This design was run with modified .lib files in place of the original ASAP7 PDK's. Gate delays, capacitances and power were changed (see the excerpt below), so these are not the results of the original ASAP7. The PDK's .lef, .gds and wire RC files are unchanged.

**config.mk**
```make
export PLATFORM = asap7
export DESIGN_NAME = hsk_multi_rx
export DESIGN_NICKNAME = d
export VERILOG_FILES = /design/src/rtl/hsk_pkg.sv /design/src/rtl/hsk_sync_cell.sv /design/src/rtl/hsk_multi_rx.sv
export SDC_FILE = /design/constraint.sdc
export NUM_CORES = 1
export LEC_CHECK = 0
export BUFFER_PORTS_ARGS = -buffer_cell BUFx2_ASAP7_75t_R
export CORE_ASPECT_RATIO = 2
export CORE_UTILIZATION = 40
export CORNER = WC
export CTS_BUF_LIST = BUFx8_ASAP7_75t_R
export DETAILED_ROUTE_END_ITERATION = 12
export GPL_TIMING_DRIVEN = 0
export PLACE_DENSITY = 0.61
export SYNTH_ARGS = -nofsm -noshare
export SYNTH_HDL_FRONTEND = slang
export SYNTH_SLANG_ARGS = --single-unit
export WC_NLDM_LIB_FILES = /design/modified/asap7sc7p5t_AO_RVT_SS_nldm_211120.lib /design/modified/asap7sc7p5t_INVBUF_RVT_SS_nldm_220122.lib /design/modified/asap7sc7p5t_OA_RVT_SS_nldm_211120.lib /design/modified/asap7sc7p5t_SIMPLE_RVT_SS_nldm_211120.lib /design/modified/asap7sc7p5t_SEQ_RVT_SS_nldm_220123.lib
```
**constraint.sdc**
```tcl
# times in ps, capacitances in fF
create_clock -name clk -period 1010 [get_ports clk]
set_input_delay 50.5 -clock clk [delete_from_list [all_inputs] [get_ports clk]]
set_output_delay 50.5 -clock clk [all_outputs]
set_load 2 [all_outputs]
```
**src/rtl/hsk_pkg.sv**
```systemverilog
// Shared definitions for the multi-channel req/ack receiver: per-channel state
// encoding and a width helper for index and counter vectors.
package hsk_pkg;

   typedef logic [1:0] hsk_state_t;

   localparam hsk_state_t ST_IDLE = 2'd0;
   localparam hsk_state_t ST_PEND = 2'd1;
   localparam hsk_state_t ST_ACK  = 2'd2;

   // Bits needed to index n items; never less than 1.
   function automatic int unsigned clog2_min1(input int unsigned n);
      return (n < 2) ? 1 : $clog2(n);
   endfunction

endpackage

```
**src/rtl/hsk_sync_cell.sv**
```systemverilog
// Single-bit reset-to-0 synchroniser chain of STAGES flops.
module hsk_sync_cell #(
   parameter int unsigned STAGES = 2
) (
   input  logic clk,
   input  logic rst_n,
   input  logic d,
   output logic q
);

   logic [STAGES-1:0] sync_q;
   logic [STAGES-1:0] sync_d;

   // Shift the asynchronous input one stage per clock.
   always_comb begin
      sync_d = {sync_q[STAGES-2:0], d};
   end

   // Synchroniser flops.
   always_ff @(posedge clk or negedge rst_n) begin
      if (!rst_n) sync_q <= '0;
      else        sync_q <= sync_d;
   end

   assign q = sync_q[STAGES-1];

endmodule

```
**src/rtl/hsk_multi_rx.sv**
```systemverilog
// Multi-channel 4-phase req/ack receiver: synchronises each req_i, round-robin
// arbitrates pending channels into one valid/ready output register and returns
// ack_o to the granted source.
// Optional feature: define HSK_RX_TIMEOUT_EN to enable per-channel ACK-phase
// timeout counters driving the sticky err_timeout flags.
module hsk_multi_rx
   import hsk_pkg::*;
#(
   parameter  int unsigned CH          = 4,
   parameter  int unsigned BUS_WIDTH   = 8,
   parameter  int unsigned SYNC_STAGES = 2,
   parameter  int unsigned TO_CYCLES   = 255,
   localparam int unsigned CH_W        = clog2_min1(CH)
) (
   input  logic                    clk,
   input  logic                    rst_n,
   input  logic [CH-1:0]           req_i,
   input  logic [CH*BUS_WIDTH-1:0] data_i,
   output logic [CH-1:0]           ack_o,
   output logic                    m_valid,
   input  logic                    m_ready,
   output logic [BUS_WIDTH-1:0]    m_data,
   output logic [CH_W-1:0]         m_ch,
   output logic [CH-1:0]           err_timeout
);

   logic [CH-1:0]              req_s;
   hsk_state_t [CH-1:0]        state_q, state_d;
   logic [CH_W-1:0]            ptr_q, ptr_d;
   logic [CH-1:0]              ack_q, ack_d;
   logic                       m_valid_q, m_valid_d;
   logic [BUS_WIDTH-1:0]       m_data_q, m_data_d;
   logic [CH_W-1:0]            m_ch_q, m_ch_d;
   logic                       slot_free;
   logic                       gnt_vld;
   logic [CH_W-1:0]            gnt_idx;
   logic [CH_W-1:0]            cand;

   for (genvar g = 0; g < CH; g++) begin : g_sync
      hsk_sync_cell #(.STAGES(SYNC_STAGES)) u_sync (
         .clk   (clk),
         .rst_n (rst_n),
         .d     (req_i[g]),
         .q     (req_s[g])
      );
   end

   // Round-robin search from the pointer; a channel is eligible only while still requesting.
   always_comb begin
      gnt_vld   = 1'b0;
      gnt_idx   = '0;
      cand      = '0;
      slot_free = !m_valid_q || m_ready;
      for (int i = 0; i < int'(CH); i++) begin
         cand = CH_W'((int'(ptr_q) + i) % int'(CH));
         if (!gnt_vld && slot_free && state_q[cand] == ST_PEND && req_s[cand]) begin
            gnt_vld = 1'b1;
            gnt_idx = cand;
         end
      end
   end

   // Per-channel state register.
   always_ff @(posedge clk or negedge rst_n) begin
      if (!rst_n) begin
         for (int c = 0; c < int'(CH); c++) state_q[c] <= ST_IDLE;
      end else begin
         state_q <= state_d;
      end
   end

   // Per-channel next state: request, grant, and release of the 4-phase cycle.
   always_comb begin
      state_d = state_q;
      for (int c = 0; c < int'(CH); c++) begin
         case (state_q[c])
            ST_IDLE: if (req_s[c]) state_d[c] = ST_PEND;
            ST_PEND: begin
               if (gnt_vld && gnt_idx == CH_W'(c)) state_d[c] = ST_ACK;
               else if (!req_s[c])                 state_d[c] = ST_IDLE;
            end
            ST_ACK:  if (!req_s[c]) state_d[c] = ST_IDLE;
            default: state_d[c] = ST_IDLE;
         endcase
      end
   end

   // Output next values: ack follows ACK state, output register loads on grant.
   always_comb begin
      ack_d     = '0;
      m_valid_d = m_valid_q;
      m_data_d  = m_data_q;
      m_ch_d    = m_ch_q;
      ptr_d     = ptr_q;
      for (int c = 0; c < int'(CH); c++) begin
         ack_d[c] = (state_d[c] == ST_ACK);
         if (gnt_vld && gnt_idx == CH_W'(c)) m_data_d = data_i[c*BUS_WIDTH +: BUS_WIDTH];
      end
      if (gnt_vld) begin
         m_valid_d = 1'b1;
         m_ch_d    = gnt_idx;
         ptr_d     = (gnt_idx == CH_W'(CH - 1)) ? '0 : gnt_idx + CH_W'(1);
      end else if (m_ready) begin
         m_valid_d = 1'b0;
      end
   end

   // Output, acknowledge and arbitration-pointer registers.
   always_ff @(posedge clk or negedge rst_n) begin
      if (!rst_n) begin
         ack_q     <= '0;
         m_valid_q <= 1'b0;
         m_data_q  <= '0;
         m_ch_q    <= '0;
         ptr_q     <= '0;
      end else begin
         ack_q     <= ack_d;
         m_valid_q <= m_valid_d;
         m_data_q  <= m_data_d;
         m_ch_q    <= m_ch_d;
         ptr_q     <= ptr_d;
      end
   end

   assign ack_o   = ack_q;
   assign m_valid = m_valid_q;
   assign m_data  = m_data_q;
   assign m_ch    = m_ch_q;

`ifdef HSK_RX_TIMEOUT_EN
   localparam int unsigned TO_W = clog2_min1(TO_CYCLES + 1);

   logic [CH-1:0][TO_W-1:0] to_cnt_q, to_cnt_d;
   logic [CH-1:0]           err_q, err_d;

   // ACK-phase counters: clear on entry, count while req stays high, saturate.
   always_comb begin
      to_cnt_d = to_cnt_q;
      err_d    = err_q;
      for (int c = 0; c < int'(CH); c++) begin
         if (state_q[c] != ST_ACK && state_d[c] == ST_ACK) begin
            to_cnt_d[c] = '0;
         end else if (state_q[c] == ST_ACK && req_s[c] && to_cnt_q[c] != TO_W'(TO_CYCLES)) begin
            to_cnt_d[c] = to_cnt_q[c] + TO_W'(1);
         end
         if (state_q[c] == ST_ACK && to_cnt_d[c] == TO_W'(TO_CYCLES)) err_d[c] = 1'b1;
      end
   end

   // Timeout counters and sticky error flags.
   always_ff @(posedge clk or negedge rst_n) begin
      if (!rst_n) begin
         to_cnt_q <= '0;
         err_q    <= '0;
      end else begin
         to_cnt_q <= to_cnt_d;
         err_q    <= err_d;
      end
   end

   assign err_timeout = err_q;
`else
   assign err_timeout = '0;
`endif

endmodule
```
**asap7_excerpts/config.mk**
```make
# Some lines of asap7/config.mk
# The design's config.mk overrides what is set with ?=.
export DONT_USE_CELLS          = *x1p*_ASAP7* *xp*_ASAP7*
export DONT_USE_CELLS          += SDF* ICG*
export IO_PLACER_H             ?= M4
export IO_PLACER_V             ?= M5
export MIN_ROUTING_LAYER       ?= M2
export MIN_CLK_ROUTING_LAYER   ?= M4
export MAX_ROUTING_LAYER       ?= M7
```
**asap7_excerpts/tech.lef**
```lef
# Some lines of asap7/lef/asap7_tech_1x_201209.lef
LAYER M1
  TYPE ROUTING ;
  DIRECTION VERTICAL ;
  PITCH 0.036 ;
  WIDTH 0.018 ;
END M1
LAYER M2
  TYPE ROUTING ;
  DIRECTION HORIZONTAL ;
  WIDTH 0.018 ;
  PITCH 0.045 0.036 ;
END M2
LAYER M3
  TYPE ROUTING ;
  DIRECTION VERTICAL ;
  PITCH 0.036 ;
  WIDTH 0.018 ;
END M3
LAYER M4
  TYPE ROUTING ;
  DIRECTION HORIZONTAL ;
  PITCH 0.048 ;
  WIDTH 0.024 ;
END M4
LAYER M5
  TYPE ROUTING ;
  DIRECTION VERTICAL ;
  PITCH 0.048 ;
  WIDTH 0.024 ;
END M5
LAYER M6
  TYPE ROUTING ;
  DIRECTION HORIZONTAL ;
  PITCH 0.064 ;
  WIDTH 0.032 ;
END M6
LAYER M7
  TYPE ROUTING ;
  DIRECTION VERTICAL ;
  PITCH 0.064 ;
  WIDTH 0.032 ;
  TYPE ROUTING ;
  DIRECTION VERTICAL ;
END M7
# Some lines of asap7/lef/asap7sc7p5t_28_R_1x_220121a.lef
SITE asap7sc7p5t
  CLASS CORE ;
  SIZE 0.054 BY 0.270 ;
END asap7sc7p5t
```
**asap7_excerpts/setRC.tcl**
```tcl
# Some lines of asap7/setRC.tcl
# Resistance in kohm and capacitance in fF, per um of wire. Final timing uses extracted values instead.
set_layer_rc -layer M2 -resistance 4.62311E-02 -capacitance 1.84542E-01
set_layer_rc -layer M3 -resistance 3.63251E-02 -capacitance 1.53955E-01
set_layer_rc -layer M4 -resistance 2.03083E-02 -capacitance 1.89434E-01
set_layer_rc -layer M5 -resistance 1.93005E-02 -capacitance 1.71593E-01
set_layer_rc -layer M6 -resistance 1.18619E-02 -capacitance 1.76146E-01
set_layer_rc -layer M7 -resistance 1.25311E-02 -capacitance 1.47030E-01
set_wire_rc -signal -resistance 3.23151E-02 -capacitance 1.73323E-01
set_wire_rc -clock -resistance 5.13971E-02 -capacitance 1.44549E-01
```
**asap7_excerpts/modified/cells.lib**
```liberty
/* Modified .lib (not the original ASAP7 values) */
/* Excerpt of the modified library that the flow read. It holds, for a selection of cell families,
   the type with the most instances after synthesis (run 1). Some cells of the worst setup path
   after synthesis (run 1) are included. Delay tables are given for some arcs of that path, cut to
   the rows and columns near its slews and loads. Where several tables fit an arc's edges, the
   slowest sets its delay; tables that set no delay on this path are left out. Further tables are
   examples, with their first few index points only. Units and nominal conditions, the same in each
   file, are given once. Other cells, attributes and tables are omitted. */
/* /design/modified/asap7sc7p5t_AO_RVT_SS_nldm_211120.lib (modified) */
library (asap7sc7p5t_AO_RVT_SS_nldm_211120) {
  delay_model : table_lookup;
  capacitive_load_unit (1,ff);
  leakage_power_unit : "1pW";
  time_unit : "1ps";
  voltage_unit : "1V";
  nom_voltage : 0.63;
  lu_table_template (delay_template_7x7_x1) {
    variable_1 : input_net_transition;
    variable_2 : total_output_net_capacitance;
  }
  cell (AO21x1_ASAP7_75t_R) {
    area : 0.08748;
    leakage_power () {
      value : 749.918;
    }
    pin (Y) {
      direction : output;
      function : "(A1 * A2) + (B)";
      max_capacitance : 46.08;
    }
    pin (A1) {
      direction : input;
      capacitance : 0.483636;
    }
    pin (A2) {
      direction : input;
      capacitance : 0.496557;
    }
    pin (B) {
      direction : input;
      capacitance : 0.497393;
    }
  }
  cell (AO221x1_ASAP7_75t_R) {
    area : 0.1458;
    pin (Y) {
      direction : output;
      function : "(A1 * A2) + (B1 * B2) + (C)";
      max_capacitance : 46.08;
      timing () {
        related_pin : "B2";
        timing_sense : positive_unate;
        timing_type : combinational;
        when : "(A1 * !A2 * B1 * !C)";
        cell_rise (delay_template_7x7_x1) {
          index_1 ("10, 20");
          index_2 ("0.72, 1.44, 2.88");
          values ( \
            "37.729, 44.1394, 55.2814", \
            "40.3943, 46.7926, 57.9518" \
          );
        }
      }
    }
    pin (A1) {
      direction : input;
      capacitance : 0.410926;
    }
    pin (A2) {
      direction : input;
      capacitance : 0.380388;
    }
    pin (B1) {
      direction : input;
      capacitance : 0.454637;
    }
    pin (B2) {
      direction : input;
      capacitance : 0.423997;
    }
    pin (C) {
      direction : input;
      capacitance : 0.421021;
    }
  }
}
/* /design/modified/asap7sc7p5t_INVBUF_RVT_SS_nldm_220122.lib (modified) */
library (asap7sc7p5t_INVBUF_RVT_SS_nldm_211120) {
  lu_table_template (delay_template_7x7_x1) {
    variable_1 : input_net_transition;
    variable_2 : total_output_net_capacitance;
  }
  cell (BUFx2_ASAP7_75t_R) {
    area : 0.0729;
    leakage_power () {
      value : 1093.82;
    }
    pin (Y) {
      direction : output;
      function : "A";
      max_capacitance : 92.16;
    }
    pin (A) {
      direction : input;
      capacitance : 0.390005;
    }
  }
  cell (BUFx6f_ASAP7_75t_R) {
    area : 0.1458;
    pin (Y) {
      direction : output;
      function : "A";
      max_capacitance : 184.32;
      timing () {
        related_pin : "A";
        timing_sense : positive_unate;
        timing_type : combinational;
        cell_rise (delay_template_7x7_x1) {
          index_1 ("20, 40");
          index_2 ("2.88, 5.76");
          values ( \
            "39.3964, 45.0682", \
            "49.3457, 54.9815" \
          );
        }
      }
    }
    pin (A) {
      direction : input;
      capacitance : 0.861815;
    }
  }
  cell (INVx1_ASAP7_75t_R) {
    area : 0.04374;
    leakage_power () {
      value : 424.295;
    }
    pin (Y) {
      direction : output;
      function : "!A";
      max_capacitance : 46.08;
    }
    pin (A) {
      direction : input;
      capacitance : 0.44565;
    }
  }
  cell (INVx5_ASAP7_75t_R) {
    area : 0.10206;
    pin (Y) {
      direction : output;
      function : "!A";
      max_capacitance : 184.32;
      timing () {
        related_pin : "A";
        timing_sense : negative_unate;
        timing_type : combinational;
        cell_fall (delay_template_7x7_x1) {
          index_1 ("20, 40");
          index_2 ("2.88, 5.76");
          values ( \
            "10.8424, 14.0813", \
            "14.5032, 19.1695" \
          );
        }
      }
    }
    pin (A) {
      direction : input;
      capacitance : 2.0773;
    }
  }
}
/* /design/modified/asap7sc7p5t_OA_RVT_SS_nldm_211120.lib (modified) */
library (asap7sc7p5t_OA_RVT_SS_nldm_211120) {
  lu_table_template (delay_template_7x7_x1) {
    variable_1 : input_net_transition;
    variable_2 : total_output_net_capacitance;
  }
  power_lut_template (power_template_7x7_x1) {
    variable_1 : input_transition_time;
    variable_2 : total_output_net_capacitance;
  }
  cell (OA21x2_ASAP7_75t_R) {
    area : 0.10206;
    leakage_power () {
      value : 1272.8;
    }
    pin (Y) {
      direction : output;
      function : "(A1 * B) + (A2 * B)";
      max_capacitance : 92.16;
      timing () {
        related_pin : "A1";
        timing_sense : positive_unate;
        timing_type : combinational;
        cell_rise (delay_template_7x7_x1) {
          index_1 ("5, 10");
          index_2 ("1.44, 2.88, 5.76");
          values ( \
            "35.3308, 42.1194, 53.9681", \
            "37.1222, 43.9202, 55.7727" \
          );
        }
      }
      internal_power () {
        related_pin : "B";
        when : "(!A1 * A2)";
        rise_power (power_template_7x7_x1) {
          index_1 ("5, 10, 20");
          index_2 ("1.44, 2.88");
          values ( \
            "0.148666, 0.155197", \
            "0.146586, 0.152887", \
            "0.143073, 0.148779" \
          );
        }
      }
    }
    pin (A1) {
      direction : input;
      capacitance : 0.477095;
    }
    pin (A2) {
      direction : input;
      capacitance : 0.504919;
    }
    pin (B) {
      direction : input;
      capacitance : 0.494395;
    }
  }
}
/* /design/modified/asap7sc7p5t_SIMPLE_RVT_SS_nldm_211120.lib (modified) */
library (asap7sc7p5t_SIMPLE_RVT_SS_nldm_211120) {
  lu_table_template (delay_template_7x7_x1) {
    variable_1 : input_net_transition;
    variable_2 : total_output_net_capacitance;
  }
  power_lut_template (power_template_7x7_x1) {
    variable_1 : input_transition_time;
    variable_2 : total_output_net_capacitance;
  }
  cell (AND3x1_ASAP7_75t_R) {
    area : 0.08748;
    leakage_power () {
      value : 784.056;
    }
    pin (Y) {
      direction : output;
      function : "(A * B * C)";
      max_capacitance : 46.08;
      internal_power () {
        related_pin : "C";
        rise_power (power_template_7x7_x1) {
          index_1 ("5, 10");
          index_2 ("0.72, 1.44, 2.88");
          values ( \
            "0.138118, 0.143251, 0.148528", \
            "0.134822, 0.139841, 0.145113" \
          );
        }
      }
    }
    pin (A) {
      direction : input;
      capacitance : 0.406014;
    }
    pin (B) {
      direction : input;
      capacitance : 0.378238;
    }
    pin (C) {
      direction : input;
      capacitance : 0.377654;
    }
  }
  cell (AND3x2_ASAP7_75t_R) {
    area : 0.10206;
    pin (Y) {
      direction : output;
      function : "(A * B * C)";
      max_capacitance : 92.16;
      timing () {
        related_pin : "B";
        timing_sense : positive_unate;
        timing_type : combinational;
        cell_fall (delay_template_7x7_x1) {
          index_1 ("40, 80");
          index_2 ("1.44, 2.88");
          values ( \
            "34.8009, 38.9376", \
            "44.3756, 48.7943" \
          );
        }
      }
    }
    pin (A) {
      direction : input;
      capacitance : 0.40557;
    }
    pin (B) {
      direction : input;
      capacitance : 0.377017;
    }
    pin (C) {
      direction : input;
      capacitance : 0.401244;
    }
  }
  cell (NAND2x1_ASAP7_75t_R) {
    area : 0.08748;
    leakage_power () {
      value : 1009.7;
    }
    pin (Y) {
      direction : output;
      function : "(!A) + (!B)";
      max_capacitance : 46.08;
      timing () {
        related_pin : "A";
        timing_sense : negative_unate;
        timing_type : combinational;
        cell_rise (delay_template_7x7_x1) {
          index_1 ("20, 40");
          index_2 ("0.72, 1.44");
          values ( \
            "19.9158, 24.6184", \
            "26.5064, 31.892" \
          );
        }
      }
    }
    pin (A) {
      direction : input;
      capacitance : 0.82316;
    }
    pin (B) {
      direction : input;
      capacitance : 0.822755;
    }
  }
  cell (NOR2x1_ASAP7_75t_R) {
    area : 0.08748;
    leakage_power () {
      value : 770.942;
    }
    pin (Y) {
      direction : output;
      function : "(!A * !B)";
      max_capacitance : 46.08;
      timing () {
        related_pin : "A";
        timing_sense : negative_unate;
        timing_type : combinational;
        cell_rise (delay_template_7x7_x1) {
          index_1 ("5, 10");
          index_2 ("0.72, 1.44");
          values ( \
            "20.3593, 27.1484", \
            "22.7421, 29.5816" \
          );
        }
      }
    }
    pin (A) {
      direction : input;
      capacitance : 0.864989;
    }
    pin (B) {
      direction : input;
      capacitance : 0.879202;
    }
  }
  cell (OR4x1_ASAP7_75t_R) {
    area : 0.10206;
    leakage_power () {
      value : 867.678;
    }
    pin (Y) {
      direction : output;
      function : "(A) + (B) + (C) + (D)";
      max_capacitance : 46.08;
      timing () {
        related_pin : "B";
        timing_sense : positive_unate;
        timing_type : combinational;
        cell_fall (delay_template_7x7_x1) {
          index_1 ("10, 20, 40");
          index_2 ("1.44, 2.88");
          values ( \
            "86.3056, 100.634", \
            "88.8498, 103.176", \
            "94.5129, 108.873" \
          );
        }
      }
    }
    pin (A) {
      direction : input;
      capacitance : 0.45427;
    }
    pin (B) {
      direction : input;
      capacitance : 0.418102;
    }
    pin (C) {
      direction : input;
      capacitance : 0.414799;
    }
    pin (D) {
      direction : input;
      capacitance : 0.430456;
    }
  }
  cell (TIEHIx1_ASAP7_75t_R) {
    area : 0.04374;
    leakage_power () {
      value : 0.575545;
    }
    pin (H) {
      direction : output;
      function : "1";
    }
  }
  cell (XNOR2x1_ASAP7_75t_R) {
    area : 0.17496;
    leakage_power () {
      value : 3090.98;
    }
    pin (Y) {
      direction : output;
      function : "(A * B) + (!A * !B)";
      max_capacitance : 46.08;
      timing () {
        related_pin : "A";
        timing_sense : positive_unate;
        timing_type : combinational;
        when : "B";
        cell_rise (delay_template_7x7_x1) {
          index_1 ("5, 10, 20");
          index_2 ("0.72, 1.44, 2.88");
          values ( \
            "35.9193, 40.2473, 47.3412", \
            "37.7452, 41.9727, 49.3263", \
            "42.1143, 46.1859, 53.3672" \
          );
        }
      }
    }
    pin (A) {
      direction : input;
      capacitance : 1.37917;
    }
    pin (B) {
      direction : input;
      capacitance : 1.3879;
    }
  }
}
/* /design/modified/asap7sc7p5t_SEQ_RVT_SS_nldm_220123.lib (modified) */
library (asap7sc7p5t_SEQ_RVT_SS_nldm_220123) {
  lu_table_template (delay_template_7x7) {
    variable_1 : input_net_transition;
    variable_2 : total_output_net_capacitance;
  }
  power_lut_template (passive_power_template_7x1) {
    variable_1 : input_transition_time;
  }
  cell (DFFASRHQNx1_ASAP7_75t_R) {
    area : 0.37908;
    leakage_power () {
      value : 3243.56;
    }
    pin (QN) {
      direction : output;
      function : "IQN";
      max_capacitance : 46.08;
      timing () {
        related_pin : "CLK";
        timing_sense : non_unate;
        timing_type : rising_edge;
        cell_rise (delay_template_7x7) {
          index_1 ("5, 10");
          index_2 ("1.44, 2.88");
          values ( \
            "106.934, 124.191", \
            "109.31, 126.563" \
          );
        }
      }
    }
    pin (CLK) {
      direction : input;
      capacitance : 0.412283;
      internal_power () {
        when : "(!D * !RESETN * !SETN * !QN)";
        rise_power (passive_power_template_7x1) {
          index_1 ("5, 10, 20");
          values ( \
            "0.201655, 0.200161, 0.197796" \
          );
        }
      }
    }
    pin (D) {
      direction : input;
      capacitance : 0.50142;
    }
    pin (RESETN) {
      direction : input;
      capacitance : 0.668824;
    }
    pin (SETN) {
      direction : input;
      capacitance : 0.975089;
    }
    ff (IQN,IQNN) {
      clear : "!SETN";
      clocked_on : "CLK";
      next_state : "!D";
      preset : "!RESETN";
    }
  }
}
```
# results with the modified .lib
# ---- Cells and area after synthesis (run 1), for the excerpt's cell types
# lib_cell count area_um2
set synth_cell_usage {}
lappend synth_cell_usage {DFFASRHQNx1 29 10.993}
lappend synth_cell_usage {INVx1 27 1.181}
lappend synth_cell_usage {AND3x1 21 1.837}
lappend synth_cell_usage {OA21x2 19 1.939}
lappend synth_cell_usage {BUFx2 14 1.021}
lappend synth_cell_usage {AO21x1 11 0.962}
lappend synth_cell_usage {AO221x1 8 1.166}
lappend synth_cell_usage {OR4x1 7 0.714}
lappend synth_cell_usage {NOR2x1 6 0.525}
lappend synth_cell_usage {NAND2x1 5 0.437}
lappend synth_cell_usage {BUFx6f 3 0.437}
lappend synth_cell_usage {XNOR2x1 1 0.175}
lappend synth_cell_usage {AND3x2 1 0.102}
lappend synth_cell_usage {INVx5 1 0.102}
lappend synth_cell_usage {TIEHIx1 1 0.044}
lappend synth_cell_usage {{other types (22)} 60 7.130}
lappend synth_cell_usage {{all cells} 214 28.766}

# ---- Cell delays on the worst setup path before layout (run 1)
# Ideal clock, no wire load.
dict set report synth_launch {
  path_type {flip-flop to flip-flop}
  launch_clock_arrival_ps 0.0
}
# lib_cell pins edges in_slew_ps fanout output_load_fF cell_delay_ps out_arrival_ps
set synth_path_arcs {}
lappend synth_path_arcs {DFFASRHQNx1 {CLK to QN} {rise to rise} 0.0 1 1.68 107.4 107.4}
lappend synth_path_arcs {BUFx12f {A to Y} {rise to rise} 57.6 10 7.33 57.5 164.9}
lappend synth_path_arcs {INVx5 {A to Y} {rise to fall} 26.5 9 4.25 13.8 178.6}
lappend synth_path_arcs {OR4x1 {B to Y} {fall to fall} 13.9 4 1.89 91.8 270.4}
lappend synth_path_arcs {AND3x2 {B to Y} {fall to fall} 50.4 4 2.76 41.1 311.5}
lappend synth_path_arcs {OR2x2 {B to Y} {fall to fall} 19.4 1 0.36 49.3 360.8}
lappend synth_path_arcs {OR5x1 {C to Y} {fall to fall} 17.5 1 0.86 100.9 461.7}
lappend synth_path_arcs {BUFx6f {A to Y} {fall to fall} 40.0 9 5.07 57.8 519.5}
lappend synth_path_arcs {NAND2x1 {A to Y} {fall to rise} 24.9 2 1.36 25.9 545.4}
lappend synth_path_arcs {BUFx6f {A to Y} {rise to rise} 33.1 10 5.10 50.3 595.6}
lappend synth_path_arcs {AO21x1 {A2 to Y} {rise to rise} 28.5 1 0.42 32.1 627.7}
lappend synth_path_arcs {AO221x1 {B2 to Y} {rise to rise} 15.0 1 0.86 40.3 668.1}
lappend synth_path_arcs {BUFx6f {A to Y} {rise to rise} 25.7 1 0.50 37.6 705.6}
dict set report synth_capture {
  arrival_time_ps 705.6
  required_ps 966.8
  slack_ps 261.1
}

# results with the modified .lib
==> reports/results.ini, run 1 <==
[clocking]
cts_max_level = 2
clock_latency_ps = 102
cts_tree = built
clock_path_buffers = 2
cts_buffers = 5
post_cts_resized = 0
root_buffer = BUFx8
clk_pin_slew_ps = 30
cts.sinks = 29

[pwr]
power.density_nw_per_um2 = 6930
switching_power_mw = 0.0909
power_frac_comb_pct = 74.4
peakVddDrop_mv = 1.27
swShare_pct = 34.4
clockPowerShare_pct = 9.0
power.internal_mw = 0.173
p_leak_nw = 231
p_seq_share_pct = 16.6

[timing]
whs_ps = -0.300
relSlewSlack_pct = 12.3
setup_tns_ps = 0
rsz0062_at_grt = false
hold_viol = 1
tightest_slew_ps = 281
period_share_pct = 79.6
fmax_mhz = 1240
min_period_ps = 804
final-setup-viol-count = 0
final_max_slew_viol_count = 0
fin_skew_ps = 3.87

[worst_setup_path]
critPathMaxStageDelay_ps = 123
cp_slowest_cell = DFFASRHQNx1
ff2ff_path_depth = 12
cp.required_ps = 1077
arrival_ps = 871
crit_fanout = 10
crit_family = simple AND/OR/NAND/NOR gates
crit_chain = BUFx12f > INVx5 > OR4x1 > AND3x2 > OR2x2 > OR5x1 > BUFx6f > NAND2x1 > BUFx6f > AO21x1 > AO221x1 > BUFx3
cp-start-kind = register
critPathBufInv = 5
critical_path.most_common_cell = BUFx6f
endpoint_kind = register
path_class = register to register
r2r_start = ptr_q[0]
reg2reg_slack_ps = 206
reg2reg_to = m_data[6]

[synth]
ys_top_cells_by_area = DFFASRHQNx1 (38%), OA21x2 (6.7%), AND3x1 (6.4%)
synth_area_um2 = 28.8
ys_types = 37
synth-async-reset-ratio_pct = 100
syn_area_per_cell_um2 = 0.134
ys_seq_elements = 29
syn_inst = 214
yosys_warnings = 1
yosysTopAreaCell = DFFASRHQNx1
synth-main-ff-cell = DFFASRHQNx1
synth_top_cell_area_share_pct = 38.2
seq_area_frac_synth_pct = 38.2

[hold_path]
hold_class = input port to async pin

[drt]
via_per_inst = 5.88
ant_nets = 0
routedLengthm2_um = 232
drc = 0
via_count = 2363
drtPass1Iterations = 4
wl_per_cell_um = 1.59
m4WireLength_um = 54
detail_route.iter0.violations = 51
wl_m3_um = 323
routed_wl_um = 638

[floorplan]
core_area_um2 = 70.6
rows = 44
die_w_um = 8.00
dieArea_um2 = 112
initial_utilization_pct = 40.8
ios = 58
die_h_um = 14.0

[cells_and_area]
layout-drive-gt1-share_pct = 43.9
diodes = 0
fin_nets = 352
area_delta_synth_final_pct = 32.8

[global_route]
overflow = 0
grt_max_degree = 30
grt_pass1_vias = 2265
grtUsageTotal_pct = 7.02
grt_pass1_wl_um = 1000

[run]
drv_cap = 0

[run_status]
status = complete, but fails checks
violations = hold timing

[placed_design]
numPortBuffers = 53
dp_hpwl_um = 478
gp_congestion = 0.503

[synthesized netlist by cell type (5+ instances only)]
cell type and number:
DFFASRHQNx1 29, INVx1 27, AND3x1 21, OA21x2 19, BUFx2 14, AO21x1 11, BUFx3 11, AO221x1 8
OR3x1 7, OR4x1 7, NOR2x1 6, AND2x2 5, AO32x1 5, NAND2x1 5
[worst max path at each step]
stage,startpoint,to,slack [ps],cells past startpoint
5_1_grt,ptr_q[0],m_data[6],190,12
3_5_place_dp,ptr_q[0],m_data[6],214,12
6_report,ptr_q[0],m_data[6],206,12
3_3_place_gp,ptr_q[0],m_data[3],212,12
4_1_cts,ptr_q[0],m_data[6],206,12
2_1_floorplan,ptr_q[0],m_data[7],261,12
[cells in the final DEF, fill, tap and decap left out, types with 6 or more instances in the layout]
cell / n
BUFx2: 75
DFFASRHQNx1: 29
TIEHIx1: 29
INVx1: 28
AND3x1: 21
OA21x2: 19
BUFx3: 11
AO21x1: 11
AO221x1: 8
OR4x1: 7
OR3x1: 7
NOR2x1: 6
[final cells by class]
| class | instances | area (um^2) |
|---|---|---|
| fill | 420 | 32.4 |
| multi-input combinational | 125 | 13.5 |
| sequential | 29 | 11.0 |
| inverter | 28 | 1.28 |
| clock inverter | 3 | 0.190 |
| tap | 88 | 2.57 |
| tie | 33 | 1.44 |
| timing repair buffer | 61 | 4.45 |
| buffer | 30 | 2.95 |
| clock buffer | 5 | 0.875 |
[layer usage]
layer / global-route usage (%) / vias to the layer above / part of all wire (%)
M7: 0 / - / 0
M6: 0 / 0 / 0
M5: 2.67 / 0 / 4.4
M4: 2.64 / 35 / 8.5
M3: 14.7 / 134 / 51
M2: 14.2 / 1291 / 36
M1: - / 903 / -
[worst reg2reg max path, stage delays in order (launching register included)]
cell and delay (ps):
DFFASRHQNx1 123, BUFx12f 60, INVx5 18, OR4x1 102, AND3x2 46, OR2x2 51, OR5x1 104, BUFx6f 62
NAND2x1 30, BUFx6f 57, AO21x1 41, AO221x1 39, BUFx3 38
[sequential cells by signal, summed over array words and instances, names as in the netlist]
name,cells
m_data,8
g_sync.u_sync.sync_q,8
ack_o,4
m_ch,2
state_q,4
m_valid,1
ptr_q,2
[power by group through the flow]
| stage | logic, mW | registers (mW) | clock network (mW) |
|---|---|---|---|
| after floorplan | 0.170 | 0.0439 | 0 |
| after global placement | 0.195 | 0.0445 | 0 |
| after detailed placement | 0.197 | 0.0446 | 0 |
| after CTS | 0.198 | 0.0441 | 0.0243 |
| after global routing | 0.205 | 0.0445 | 0.0251 |
| final | 0.197 | 0.0440 | 0.0238 |
[through the flow]
stage	power, mW	setup WS [ps]	instances	instance area, um^2	util [%]
after CTS	0.266	206	402	38.2	54.1
after global placement	0.240	212	386	36.6	51.8
after global routing	0.275	190	402	38.2	54.1
after detailed placement	0.241	214	386	36.6	51.8
after floorplan	0.214	261	245	30.1	-
final	0.265	206	402	38.2	54.1
[logic make-up after synthesis]
logic type,synth area share (%)
simple gates,19.8
compound gates,25.3
buf+inv,14.7
xor+xnor,1.72
flops,38.2
other cells,0.304
[timing repair]
item / 4_1_cts / 5_1_grt
endpoints found under the hold margin: 4 / 0
hold buffers: 8 / 0
setup buffers: 0 / 0
Note: power is estimated with default switching activity, not from simulation.
==> run 2: changes to the inputs <==
ABC_AREA = 1   (was not set)
PLACE_DENSITY = 0.6   (was 0.61)
clock period = 750 ps   (was 1010 ps; I/O delays follow)
# results with the modified .lib
==> reports/results.ini, run 2 <==
[timing]
final-setup-viol-count = 0  ; unchanged
fmax_mhz = 1390  ; was 1240 MHz
relSlewSlack_pct = 63.4  ; was 12.3%
setup_tns_ps = 0  ; unchanged
rsz0062_at_grt = false  ; unchanged
final_max_slew_viol_count = 0  ; unchanged
fin_skew_ps = 4.31  ; was 3.87 ps
period_share_pct = 96.2  ; was 79.6%
tightest_slew_ps = 117  ; was 281 ps
hold_viol = 0  ; was 1
min_period_ps = 722  ; was 804 ps
whs_ps = 11.3  ; was -0.300 ps

[clocking]
cts_buffers = 5  ; unchanged
clock_path_buffers = 2  ; unchanged
root_buffer = BUFx8  ; unchanged
cts_tree = built  ; unchanged
cts_max_level = 2  ; unchanged
clock_latency_ps = 104  ; was 102 ps
cts.sinks = 29  ; unchanged
clk_pin_slew_ps = 32  ; was 30 ps

[drt]
routed_wl_um = 680  ; was 638 um
via_count = 2416  ; was 2363
wl_per_cell_um = 1.43  ; was 1.59 um
drtPass1Iterations = 2  ; was 4
via_per_inst = 5.09  ; was 5.88
drc = 0  ; unchanged
ant_nets = 0  ; unchanged
detail_route.iter0.violations = 12  ; was 51

[placed_design]
numPortBuffers = 53  ; unchanged
gp_congestion = 0.519  ; was 0.503
dp.cells = 432  ; was 386
dp_hpwl_um = 522  ; was 478 um

[cells_and_area]
final_cell_mix = BUFx2 (92), INVx1 (52), DFFASRHQNx1 (29), TIEHIx1 (29), NAND2x1 (27)  ; was BUFx2 (75), DFFASRHQNx1 (29), TIEHIx1 (29)
area_delta_synth_final_pct = 37.2  ; was 32.8%
layout-drive-gt1-share_pct = 43.6  ; was 43.9%
fin_nets = 419  ; was 352
diodes = 0  ; unchanged
final_common_cell = BUFx2  ; unchanged
layoutNonFillerInstCount = 475  ; was 402

[global_route]
grt_pass1_vias = 2533  ; was 2265
grt_max_degree = 30  ; unchanged
overflow = 0  ; unchanged
grtUsageTotal_pct = 7.28  ; was 7.02%
grt_pass1_wl_um = 1100  ; was 1000 um

[worst_setup_path]
cp-start-kind = register  ; unchanged
crit_fanout = 6  ; was 10
path_class = register to register  ; unchanged
critPathMaxStageDelay_ps = 157  ; was 123 ps
crit_chain = BUFx12f > NOR2x2 > NAND2x1 > NAND2x1 > NAND2x1 > AND2x4 > NAND3x2 > AND3x2 > AOI21x1 > BUFx6f > NAND3x1 > AND2x2 > NAND2x1 > AOI21x1 > BUFx2  ; was BUFx12f > INVx5 > OR4x1 > AND3x2 > OR2x2 > OR5x1 > BUFx6f > NAND2x1 > BUFx6f > AO21x1 > AO221x1 > BUFx3
critical_path.most_common_cell = NAND2x1  ; was BUFx6f
arrival_ps = 792  ; was 871 ps
cp_slowest_cell = DFFASRHQNx1  ; unchanged
endpoint_kind = register  ; unchanged
cp.required_ps = 820  ; was 1077 ps

[synth]
syn_inst = 254  ; was 214
yosysMostFrequentCell = INVx1  ; was DFFASRHQNx1
seq_area_frac_synth_pct = 33.7  ; was 38.2%
synth_area_um2 = 32.6  ; was 28.8 um^2
syn_area_per_cell_um2 = 0.128  ; was 0.134 um^2
ys_top_cells_by_count = INVx1 (52), DFFASRHQNx1 (29), NAND2x1 (27)  ; was DFFASRHQNx1 (29), INVx1 (27), AND3x1 (21)
yosysTopAreaCell = DFFASRHQNx1  ; unchanged
yosys_warnings = 1  ; unchanged
synth-async-reset-ratio_pct = 100  ; unchanged
ys_seq_elements = 29  ; unchanged
synth_top_cell_area_share_pct = 33.7  ; was 38.2%
synth-main-ff-cell = DFFASRHQNx1  ; unchanged
ys_top_cells_by_area = DFFASRHQNx1 (34%), NAND3x1 (7.9%), NAND2x1 (7.2%)  ; was DFFASRHQNx1 (38%), OA21x2 (6.7%), AND3x1 (6.4%)
ys_types = 28  ; was 37

[hold_path]
hold_class = input port to register  ; was input port to async pin

[floorplan]
ios = 58  ; unchanged
initial_utilization_pct = 40.7  ; was 40.8%
dieArea_um2 = 124  ; was 112 um^2
die_w_um = 8.39  ; was 8.00 um
rows = 47  ; was 44
die_h_um = 14.8  ; was 14.0 um
core_area_um2 = 80.2  ; was 70.6 um^2

[run_status]
status = completed  ; was complete, but fails checks

[run]
drv_cap = 0  ; unchanged

-- run 2: cell count changes after synthesis, moves of 10 or more --
cell     before  now
OAI21x1       2   12
INVx1        27   52
AOI21x1       3   16
NAND3x1       0   16
NAND2x1       5   27
-- run 2: logic make-up (layout without fill, tap and decap cells) --
| family | count (synthesis) | count (layout) | synth area share [%] |
|---|---|---|---|
| other | 2 | 33 | 0.268 |
| DFF | 29 | 29 | 33.7 |
| buffers and inverters | 75 | 171 | 14.2 |
| xor gates and xnor gates | 1 | 1 | 0.536 |
| adders and majority gates | 4 | 4 | 1.61 |
| and+or+nand+nor | 92 | 92 | 32.4 |
| AOI/OAI and AO/OA | 51 | 51 | 17.3 |
-- run 2: layer usage --
layer	wire length [um]	global-route usage [%]	vias to the layer above	part of all wire (%)
M1	-	-	998	-
M2	228	13.0	1299	34
M3	368	16.1	84	54
M4	43	2.67	35	6.3
M5	40	3.56	0	5.9
M6	0	0	0	0
M7	0	0	-	0
-- run 2: critical path, delay by kind of cell (launching register included) --
kind | cells | cell delay (ps)
compound gates | 2 | 58
flops | 1 | 157
buf+inv | 3 | 183
simple gates | 10 | 288
-- run 2: layout make-up --
class	count	area (um^2)
repair buffers	89	6.87
tie cells	33	1.44
fillers	481	35.4
multi-input cells	148	16.9
inverters	57	2.65
well taps	94	2.74
plain buffers	17	1.94
clock buffers	5	0.875
flip-flops and latches	29	11.0
clock inverters	3	0.306
-- run 2: final timing paths --
kind | slack, ps | from | to | depth (start not counted)
min in group asynchronous | 36 | rst_n | m_data[6] | 4
setup / recovery | 28 | ptr_q[0] | m_data[6] | 15
max in group asynchronous | 539 | rst_n | ack_o[2] | 6
hold / removal | 11 | data_i[4] | m_data[4] | 4
setup reg to reg | 28 | ptr_q[0] | m_data[6] | 15
hold reg to reg | 79 | g_sync[2].u_sync.sync_q[0] | g_sync[2].u_sync.sync_q[1] | 1
-- run 2: repair_timing --
item / in CTS / in global routing
hold endpoints to repair: 41 / 5
setup buffers: 0 / 2
endpoints found under the setup margin: 0 / 6
gates resized for setup: 0 / 8
hold buffers: 26 / 3
-- run 2: per-stage QoR --
| step | worst slack (ps) | utilization, % | instance area [um^2] |
|---|---|---|---|
| 2_1_floorplan | 88.4 | - | 34.0 |
| 3_3_place_gp | 57.1 | 50.6 | 40.6 |
| 3_5_place_dp | 47.1 | 50.6 | 40.6 |
| 4_1_cts | 11.6 | 54.4 | 43.7 |
| 5_1_grt | 0.336 | 55.8 | 44.7 |
| 6_report | 28.2 | 55.8 | 44.7 |
Power of run 2 is left out: the tool's default activity adds up to more than one toggle a clock period on the data nets, which glitch-free logic cannot reach.
==> run 3: changes to the inputs <==
SETUP_SLACK_MARGIN = 50.0   (was not set)
# results with the modified .lib
==> reports/results.ini, run 3 (synthesized netlist as in run 2, its figures left out) <==
[drt]
drc = 0  ; unchanged
routed_wl_um = 690  ; was 680 um
wl_per_cell_um = 1.43  ; about the same
routedLengthm2_um = 231  ; was 228 um
ant_nets = 0  ; unchanged
m4WireLength_um = 45  ; was 43 um
wl_m3_um = 374  ; was 368 um
detail_route.iter0.violations = 8  ; was 12
via_per_inst = 5.11  ; was 5.09
via_count = 2465  ; was 2416
drtPass1Iterations = 2  ; unchanged

[placed_design]
post_dp_cell_area_um2 = 40.6  ; unchanged
gp_congestion = 0.519  ; unchanged
numPortBuffers = 53  ; unchanged
dp_hpwl_um = 522  ; unchanged

[worst_setup_path]
critPathMaxStageDelay_ps = 156  ; was 157 ps
endpoint_kind = register  ; unchanged
cp.required_ps = 819  ; was 820 ps
critical_path.most_common_cell = AOI21x1  ; was NAND2x1
crit_chain = BUFx12f > INVx8 > NAND2x2 > AOI21x1 > NAND2x2 > AND3x4 > NAND3x2 > AND3x1 > BUFx6f > AOI21x1 > BUFx6f > NAND3x1 > AND2x2 > NAND2x1 > AOI21x1  ; was BUFx12f > NOR2x2 > NAND2x1 > NAND2x1 > NAND2x1 > AND2x4 > NAND3x2 > AND3x2 > AOI21x1 > BUFx6f > NAND3x1 > AND2x2 > NAND2x1 > AOI21x1 > BUFx2
crit_fanout = 6  ; unchanged
cp-start-kind = register  ; unchanged
cp_slowest_cell = DFFASRHQNx1  ; unchanged
arrival_ps = 762  ; was 792 ps
path_class = register to register  ; unchanged

[floorplan]
die_h_um = 14.8  ; unchanged
dieArea_um2 = 124  ; unchanged
die_w_um = 8.39  ; unchanged
rows = 47  ; unchanged
initial_utilization_pct = 40.7  ; unchanged
core_area_um2 = 80.2  ; unchanged
ios = 58  ; unchanged

[timing]
fmax_mhz = 1440  ; was 1390 MHz
final_max_slew_viol_count = 0  ; unchanged
tightest_slew_ps = 117  ; about the same
fin_skew_ps = 4.39  ; was 4.31 ps
rsz0062_at_grt = true  ; was false
setup_tns_ps = 0  ; unchanged
relSlewSlack_pct = 63.5  ; was 63.4%
min_period_ps = 693  ; was 722 ps
final-setup-viol-count = 0  ; unchanged
hold_viol = 0  ; unchanged
whs_ps = 10.5  ; was 11.3 ps
period_share_pct = 92.4  ; was 96.2%

[cells_and_area]
diodes = 0  ; unchanged
regArea_um2 = 11.0  ; unchanged
fin_nets = 426  ; was 419
final_common_cell = BUFx2  ; unchanged
area_delta_synth_final_pct = 40.8  ; was 37.2%
layout-drive-gt1-share_pct = 45.9  ; was 43.6%
fill_cells = 478  ; was 481
final_cell_mix = BUFx2 (93), INVx1 (51), DFFASRHQNx1 (29), TIEHIx1 (29), NAND2x1 (22)  ; was BUFx2 (92), INVx1 (52), DFFASRHQNx1 (29), TIEHIx1 (29), NAND2x1 (27)
multi_input_area_um2 = 17.2  ; was 16.9 um^2
final_area_um2 = 45.9  ; was 44.7 um^2

[hold_path]
hold_class = input port to register  ; unchanged

[clocking]
cts.sinks = 29  ; unchanged
clock_path_buffers = 2  ; unchanged
cts_buffers = 5  ; unchanged
root_buffer = BUFx8  ; unchanged
clock_latency_ps = 104  ; about the same
cts_max_level = 2  ; unchanged
cts_tree = built  ; unchanged
clk_pin_slew_ps = 32  ; about the same

[run]
drv_cap = 0  ; unchanged

[global_route]
grtUsageTotal_pct = 7.34  ; was 7.28%
overflow = 0  ; unchanged
grt_pass1_vias = 2564  ; was 2533
grt_max_degree = 30  ; unchanged
grt_pass1_wl_um = 1110  ; was 1100 um

[run_status]
status = completed  ; unchanged

==> run 3: final cells by class <==
class | instances | area share, %
multi-input combinational | 148 | 37.5
buffer | 18 | 4.54
clock inverter | 3 | 0.667
clock buffer | 5 | 1.90
timing repair buffer | 95 | 16.6
tap | 94 | 5.97
tie | 33 | 3.14
inverter | 57 | 5.81
sequential | 29 | 23.9
==> run 3: routing by layer <==
layer,up-vias,share of wire [%],track usage [%]
M1,1012,-,-
M2,1317,33,13.1
M3,101,54,16.3
M4,35,6.5,2.67
M5,0,5.7,3.56
M6,0,0,0
M7,-,0,0
==> run 3: worst max-delay path: cells and delay by family (launching register included) <==
family                 cells  cell delay [ps]
and+or+nand+nor            8              218
buffers and inverters      4              205
DFF                        1              156
AOI/OAI and AO/OA          3               76
==> run 3: timing repair <==
action / CTS / global route
setup endpoints to repair: 2 / 11
hold endpoints to repair: 41 / 5
pin swaps: 0 / 7
gates cloned: 0 / 4
hold buffers: 28 / 3
resized for setup: 1 / 15
setup buffers: 0 / 5
==> run 3: path summary, 6_finish.rpt <==
check                                           start                          to  slack [ps]  cells past startpoint
max                                          ptr_q[0]                   m_data[1]          57                     15
min                                         data_i[5]                   m_data[5]          10                      4
max reg2reg                                  ptr_q[0]                   m_data[1]          57                     15
min reg2reg                g_sync[2].u_sync.sync_q[0]  g_sync[2].u_sync.sync_q[1]          79                      1
max in group asynchronous                       rst_n                    ack_o[2]         537                      6
min in group asynchronous                       rst_n                   m_data[6]          37                      4
==> run 3: per-stage QoR <==
stage	util (%)	std cells	setup slack, ps
floorplan	-	285	88.4
global placement	50.6	432	57.1
detailed placement	50.6	432	47.1
CTS	54.7	468	48.0
global route	57.3	482	35.1
finish	57.3	482	56.7
Power of run 3 is left out for the same reason.
